==> src/rtl/peak_sample_source.sv <==
// Frame transmitter: buffers up to K signed samples, then streams them to the peak finder under send_data/stop flow control.
// Optional build macro SKIP_NEG_EN: drop negative samples at load time.
module peak_sample_source #(
    parameter int N  = 16,
    parameter int K  = 42,
    parameter int AW = 6
) (
    input  logic         clk,
    input  logic         rst_n,
    input  logic         wr_en,
    input  logic [N-1:0] wr_data,
    input  logic         start,
    input  logic         send_data,
    input  logic         stop,
    output logic         ready,
    output logic [N-1:0] data_out,
    output logic         data_valid,
    output logic         frame_done,
    output logic         wr_full,
    output logic         busy
);

    typedef enum logic [1:0] {
        S_IDLE,
        S_ARMED,
        S_SEND,
        S_DONE
    } state_t;

    state_t        state_q, state_d;
    logic [AW-1:0] wp_q, wp_d;
    logic [AW-1:0] rp_q, rp_d;
    logic          ready_q, ready_d;
    logic          data_valid_q, data_valid_d;
    logic          frame_done_q, frame_done_d;
    logic [N-1:0]  data_out_q, data_out_d;

    logic [N-1:0]  buf_mem [K];

    logic          grant;
    logic          has_room;
    logic          sign_ok;
    logic          wr_accept;
    logic [AW-1:0] last_idx;

    assign grant    = send_data & ~stop;
    assign has_room = (wp_q < AW'(K));
    assign last_idx = wp_q - AW'(1);

`ifdef SKIP_NEG_EN
    assign sign_ok = ~wr_data[N-1];
`else
    assign sign_ok = 1'b1;
`endif

    assign wr_accept = (state_q == S_IDLE) & wr_en & has_room & sign_ok;

    // Sample storage is never reset; contents are only read below wp.
    always_ff @(posedge clk) begin
        if (wr_accept) begin
            buf_mem[wp_q] <= wr_data;
        end
    end

    always_comb begin
        state_d      = state_q;
        wp_d         = wp_q;
        rp_d         = rp_q;
        ready_d      = ready_q;
        data_valid_d = 1'b0;
        frame_done_d = 1'b0;
        data_out_d   = data_out_q;

        case (state_q)
            S_IDLE: begin
                if (wr_accept) begin
                    wp_d = wp_q + AW'(1);
                end
                // A write accepted on the same edge as start counts toward a non-empty frame.
                if (start && ((wp_q != '0) || wr_accept)) begin
                    state_d = S_ARMED;
                    ready_d = 1'b1;
                end
            end
            S_ARMED: begin
                if (grant) begin
                    state_d = S_SEND;
                    rp_d    = '0;
                end
            end
            S_SEND: begin
                if (grant) begin
                    data_out_d   = buf_mem[rp_q];
                    data_valid_d = 1'b1;
                    rp_d         = rp_q + AW'(1);
                    if (rp_q == last_idx) begin
                        state_d = S_DONE;
                    end
                end
            end
            S_DONE: begin
                frame_done_d = 1'b1;
                ready_d      = 1'b0;
                wp_d         = '0;
                state_d      = S_IDLE;
            end
            default: begin
                state_d = S_IDLE;
            end
        endcase
    end

    always_ff @(posedge clk or negedge rst_n) begin
        if (!rst_n) begin
            state_q      <= S_IDLE;
            wp_q         <= '0;
            rp_q         <= '0;
            ready_q      <= 1'b0;
            data_valid_q <= 1'b0;
            frame_done_q <= 1'b0;
            data_out_q   <= '0;
        end else begin
            state_q      <= state_d;
            wp_q         <= wp_d;
            rp_q         <= rp_d;
            ready_q      <= ready_d;
            data_valid_q <= data_valid_d;
            frame_done_q <= frame_done_d;
            data_out_q   <= data_out_d;
        end
    end

    assign ready      = ready_q;
    assign data_out   = data_out_q;
    assign data_valid = data_valid_q;
    assign frame_done = frame_done_q;
    assign wr_full    = (wp_q == AW'(K));
    assign busy       = (state_q != S_IDLE);

endmodule

==> config.mk <==
export PLATFORM = asap7
export DESIGN_NAME = peak_sample_source
export DESIGN_NICKNAME = d
export VERILOG_FILES = /design/src/rtl/peak_sample_source.sv
export SDC_FILE = /design/constraint.sdc
export NUM_CORES = 1
export LEC_CHECK = 0
export ABC_AREA = 1
export BUFFER_PORTS_ARGS = -buffer_cell BUFx2_ASAP7_75t_R
export CAP_MARGIN = 25
export CORE_ASPECT_RATIO = 1.75
export CORE_MARGIN = 1.5
export CORE_UTILIZATION = 45
export CORNER = BC
export DETAILED_ROUTE_END_ITERATION = 8
export GPL_ROUTABILITY_DRIVEN = 0
export PLACE_DENSITY = 0.58
export SYNTH_ARGS = -nofsm -noshare
export SYNTH_HDL_FRONTEND = slang
export SYNTH_SLANG_ARGS = --single-unit
==> constraint.sdc <==
# times in ps, capacitances in fF
create_clock -name clk -period 260 [get_ports clk]
set_input_delay 52 -clock clk [delete_from_list [all_inputs] [get_ports clk]]
set_output_delay 52 -clock clk [all_outputs]
set_load 0.5 [all_outputs]
==> results.toml, run 1 <==
[clocking]
path_clk_slew_ps = 17
cts_tree = "done"
clock_sinks = 705
cts_made_buffers = 36
cts-root-buf = "BUFx16f"
htreeDepth = 2
worstSkewPairLatency_ps = 74
clockBufferDepth = 3

[grt]
grt_max_degree = 42
grt_pass1_wl_mm = 21.0
grt_use_total = 0.125
first_global_vias = 31700
overflow = 0

[layout]
final_common_cell = "NOR2x1"
final_area_um2 = 570
antennaDiodeCount = 0
multi_input_area_um2 = 287
area_delta_synth_final_pct = 7.58
nNetsFinal = 4165
mostFrequentLayoutCells = "875 x NOR2x1, 672 x DFFHQNx1, 572 x OAI21x1"
nFillCells = 6119
fin_util = 0.488
drive_gt1_frac = 0.199
regArea_um2 = 208

[drt]
drcViolationCount = 0
m4WireLength_um = 937
finalWirelength_mm = 14.8
m2_length_mm = 5.31
ant_nets = 0
dr.max_layer_used = "M6"
drtPass1Iterations = 4
drt-initial-drc-count = 463
wl_per_cell_um = 3.22
detailroute.via_count = 36600
vias_per_cell = 7.98
wl_m3_mm = 8.18

[yosys]
postSynthCellCount = 4114
synth_cell_types = 30
yosys_warnings = 1
post_synth_main_area_contributors = "DFFHQNx1 37%, NOR2x1 14%, OAI21x1 13%"
ys_ff_latch = 705
synth_top_area_frac = 0.370
synth_top_area_cell = "DFFHQNx1"
syn-cell-area_um2 = 530
yosysSeqAreaShare = 0.394
syn_avg_cell_area_um2 = 0.129

[pwr]
p_leak_nw = 374
p_total_mw = 18.7
p_seq_frac = 0.319
p_sw_frac = 0.412
power.density_nw_per_um2 = 32800
power_frac_comb = 0.485
p_int_mw = 11.0
pwr-share-clk = 0.196
ir_drop_v = 0.0109
power_switching_mw = 7.70

[timing]
slew_viol_final = 0
setup_viol = 0
setup_tns_ps = 0
rsz0062_at_grt = "false"
hold_violations = 0
relSlewSlack = 0.480
max_clock_freq_ghz = 3.92
fin_crit_ps = 255
finalWorstSetupSlack_ps = 4.76
worst_pin_slew_ps = 166
fin_crit_sh = 0.982
clock_skew_ps = 9.73

[setup_path]
crit_family = "compound AO/OA/AOI/OAI gates"
path_class = "flop to flop"
critPathMaxStageDelay_ps = 55
required_ps = 317
end_kind = "flop"
cpMaxStageDelayCell = "DFFASRHQNx1"
startpoint_type = "flop"
cp.buffers_inverters = 3
path_max_fanout = 41
crit_chain = "INVx3 > BUFx6f > BUFx12f > NOR2x1 > OAI21x1 > AOI21x1 > OAI21x1 > AOI21x1 > OAI21x1 > AOI21x1"
crit_arrival_ps = 312

[run]
cap_violations = 0

[die]
chipHeight_um = 48.4
dieArea_um2 = 1400
start_util = 0.453
rows = 167
die_w_um = 28.9
core_area_um2 = 1170
ioPinCount = 43

[placement]
dp_slack_ps = 10.3
io_buffers = 42
dpl_cell_area_um2 = 549
hpwl_mm = 10.4

[hold_path]
hp-class = "input port to flop"

[status]
outcome = "finished clean"
-- final cells by class --
| class | count | share of cell area |
|---|---|---|
| Multi-Input combinational cell | 2909 | 0.503 |
| Sequential cell | 705 | 0.366 |
| Timing Repair Buffer | 349 | 0.0640 |
| Clock buffer | 55 | 0.0322 |
| Tap cell | 418 | 0.0214 |
| Inverter | 109 | 0.00872 |
| Tie cell | 33 | 0.00253 |
| Clock inverter | 11 | 0.00230 |
-- cells by family after synthesis --
logic type | after synthesis | synth area share
AOI/OAI and AO/OA | 1530 | 0.311
xor gates and xnor gates | 5 | 0.00151
buffers and inverters | 499 | 0.0653
DFF | 705 | 0.394
other | 1 | 0.0000826
and+or+nand+nor | 1374 | 0.228
-- synthesized netlist by cell type --
cell / count
BUFx4: 5
NOR2x1: 875
BUFx6f: 6
INVx2: 2
AO32x1: 2
XNOR2x2: 1
BUFx5: 6
NAND2x2: 5
OR3x1: 1
OA21x2: 371
AND2x2: 20
DFFASRHQNx1: 33
AO21x1: 317
NAND3x1: 5
TIEHIx1: 1
OAI21x1: 572
BUFx4f: 1
XOR2x2: 4
AOI21x1: 252
BUFx2: 341
BUFx3: 31
NOR2x2: 1
AOI211x1: 16
DFFHQNx1: 672
INVx1: 106
OR4x1: 8
OR2x2: 2
AND3x1: 171
NAND2x1: 286
INVx3: 1
-- routing by layer --
metal  vias to the layer above  track usage
M6                           0            0
M3                        1610        0.291
M1                       13600            -
M7                           -            0
M2                       21200        0.269
M4                         154       0.0154
M5                           2       0.0211
-- power by group through the flow --
stage	Sequential [mW]	Clock, mW	Combinational, mW
6_report	5.96	3.66	9.05
5_1_grt	5.99	3.79	9.39
4_1_cts	5.97	3.68	9.04
3_5_place_dp	6.11	0	9.01
3_3_place_gp	6.12	0	9.00
2_1_floorplan	6.06	0	7.20
-- flip-flops by register name (all words and copies together) (netlist names) --
name and flops:
wp_q 6, data_valid 1, frame_done 1, ready 1
rp_q 6, buf_mem 672, state_q 2, data_out 16
-- final timing paths --
kind                                   to  cells past startpoint  slack, ps            from
setup / recovery              data_out[0]                     10          5         rp_q[0]
hold / removal             buf_mem[41][7]                      3         10      wr_data[7]
setup reg to reg              data_out[0]                     10          5         rp_q[0]
hold reg to reg            buf_mem[40][1]                      1         35  buf_mem[40][1]
max in group asynchronous      state_q[0]                      3        183           rst_n
min in group asynchronous     data_out[5]                      2         15           rst_n
-- tightest hold or removal path, cell delays in order --
cell	delay, ps
BUFx2	12
INVx1	24
OAI21x1	9
-- metrics by stage --
stage	std cells	hold slack (ps)
global placement	4516	34.2
finish	4589	10.5
detailed placement	4516	34.6
CTS	4589	0.298
floorplan	4146	33.5
global route	4589	5.43
-- timing repair --
item                                    in CTS  in global routing
endpoints found under the hold margin       25                  0
setup buffers                                2                  0
gates resized for setup                      2                  2
endpoints found under the setup margin       1                  2
hold buffers                                 5                  0
pin swaps                                    1                  0
Note: power is estimated with default switching activity, not from simulation.
==> inputs of run 2 (changes only) <==
==> constraint.sdc (replaced) <==
# times in ps, capacitances in fF
create_clock -name clk -period 260 [get_ports clk]
set_input_delay 26 -clock clk [delete_from_list [all_inputs] [get_ports clk]]
set_output_delay 26 -clock clk [all_outputs]
set_load 0.5 [all_outputs]
==> run 2 against run 1 <==
Compared with the run above: the run now ends with negative setup slack unresolved; die area unchanged; combinational power decreased by 1%; flip-flop and latch count unchanged; sequential share of layout area increased by 0.11 points; maximum frequency decreased by 3.4%; register-to-register slack got worse by 9 ps; design area decreased by 0.31%; critical path depth unchanged; via count increased by 0.23%; total power decreased by 0.72%; clock-buffer cell count decreased by 1; global-route usage decreased by 0.29 points; largest cell class unchanged; largest power group unchanged.
==> results.toml, run 2 (same netlist as run 1, synthesis figures left out) <==
[pwr]
p_seq_frac = 0.322
p_leak_nw = 372
p_sw_frac = 0.412
p_int_mw = 10.9
pwr-share-clk = 0.195
power.density_nw_per_um2 = 32600
ir_drop_v = 0.0102
power_frac_comb = 0.483
power_switching_mw = 7.64

[setup_path]
required_ps = 314
critPathMaxStageDelay_ps = 56
crit_chain = "INVx3 > BUFx6f > BUFx8 > NOR2x1 > OAI21x1 > AOI21x1 > OAI21x1 > AOI21x1 > OAI21x1 > AOI21x1"
crit_family = "compound AO/OA/AOI/OAI gates"
cp.buffers_inverters = 3
path_max_fanout = 46
crit_arrival_ps = 318
path_class = "flop to flop"
end_kind = "flop"
cpMaxStageDelayCell = "DFFASRHQNx1"
startpoint_type = "flop"

[drt]
wl_per_cell_um = 3.15
ant_nets = 0
drt-initial-drc-count = 624
vias_per_cell = 8.01
detailroute.via_count = 36700
drcViolationCount = 0
drtPass1Iterations = 4
finalWirelength_mm = 14.4

[layout]
antennaDiodeCount = 0
mostFrequentLayoutCells = "869 x NOR2x1, 672 x DFFHQNx1, 572 x OAI21x1"
regArea_um2 = 208
largest_register_ffs = 672
nNetsFinal = 4158
top_register = "buf_mem"
nFillCells = 5985
final_common_cell = "NOR2x1"
area_delta_synth_final_pct = 7.25
drive_gt1_frac = 0.200
multi_input_area_um2 = 287

[grt]
first_global_vias = 31600
m2_usage = 0.266
top_usage_layer = "M3"
grt_max_degree = 47
m3_usage = 0.287
grt_pass1_wl_mm = 20.7
grt_use_total = 0.122
grtUsagem4 = 0.0131
overflow = 0

[timing]
clock_skew_ps = 11.4
rsz0062_at_grt = "true"
slew_viol_final = 0
setup_viol = 5
setup_tns_ps = -11.1
max_clock_freq_ghz = 3.78
finalWorstSetupSlack_ps = -4.21
worst_pin_slew_ps = 159
fin_crit_sh = 1.02
relSlewSlack = 0.502
hold_violations = 0
fin_crit_ps = 264

[clocking]
path_clk_slew_ps = 15
clock_sinks = 705
cts_made_buffers = 36
clockBufferDepth = 3
worstSkewPairLatency_ps = 73
htreeDepth = 2
cts-root-buf = "BUFx16f"
cts_tree = "done"

[die]
dieArea_um2 = 1400
ioPinCount = 43
core_area_um2 = 1170
rows = 167
chipHeight_um = 48.4
die_w_um = 28.9
start_util = 0.453

[hold_path]
hp-class = "input port to flop"

[run]
cap_violations = 0

[status]
violations = "negative setup slack"
outcome = "finished with violations"

[placement]
hpwl_mm = 9.97
dp_slack_ps = 11.1
io_buffers = 42
-- run 2: power by group through the flow --
stage / Sequential, mW / Clock (mW) / Combinational (mW)
final: 5.96 / 3.62 / 8.95
after global routing: 6.00 / 3.74 / 9.27
after CTS: 5.97 / 3.64 / 8.89
after detailed placement: 6.12 / 0 / 8.83
after global placement: 6.12 / 0 / 8.82
after floorplan: 6.06 / 0 / 7.20
-- run 2: final cells by class --
type | instances | share of cell area
Tie cell | 33 | 0.00254
Multi-Input combinational cell | 2909 | 0.505
Timing Repair Buffer | 342 | 0.0609
Inverter | 109 | 0.00875
Tap cell | 418 | 0.0215
Clock inverter | 11 | 0.00234
Clock buffer | 54 | 0.0318
Sequential cell | 705 | 0.367
-- run 2: final timing paths --
| kind | startpoint | endpoint | slack, ps | cells past startpoint |
|---|---|---|---|---|
| max | rp_q[0] | data_out[0] | -4 | 10 |
| min | wr_data[5] | buf_mem[40][5] | 8 | 4 |
| max reg2reg | rp_q[0] | data_out[0] | -4 | 10 |
| min reg2reg | buf_mem[40][3] | buf_mem[40][3] | 35 | 1 |
| max in group asynchronous | rst_n | data_out[0] | 194 | 5 |
| min in group asynchronous | rst_n | data_out[12] | 19 | 5 |
-- run 2: repair_timing --
action / 4_1_cts / 5_1_grt
endpoints found under the setup margin: 1 / 60
pin swaps: 2 / 1
gates resized for setup: 8 / 5
cloned: 1 / 0
hold buffers: 27 / 0
hold endpoints to repair: 76 / 0
setup buffers: 3 / 1
-- run 2: per-layer routing --
layer | routed length (um) | up-vias
M6 | 0 | 0
M1 | - | 13600
M3 | 8040 | 1547
M4 | 851 | 140
M2 | 5340 | 21400
M7 | 0 | -
M5 | 208 | 0
-- run 2: worst register-to-register path: stages, from the launching register on --
cell	delay [ps]
DFFASRHQNx1	56
INVx3	14
BUFx6f	21
BUFx8	28
NOR2x1	61
OAI21x1	11
AOI21x1	12
OAI21x1	10
AOI21x1	12
OAI21x1	9
AOI21x1	11
-- run 2: through the flow --
stage | hold WS (ps) | power, mW | area [um2] | utilization | instances
after floorplan | 9.10 | 13.3 | 531 | - | 4146
after global placement | 34.2 | 14.9 | 546 | 0.467 | 4484
after detailed placement | 34.5 | 14.9 | 546 | 0.467 | 4484
after CTS | 0.359 | 18.5 | 568 | 0.486 | 4580
after global routing | 6.20 | 19.0 | 568 | 0.486 | 4581
final | 7.76 | 18.5 | 568 | 0.486 | 4581
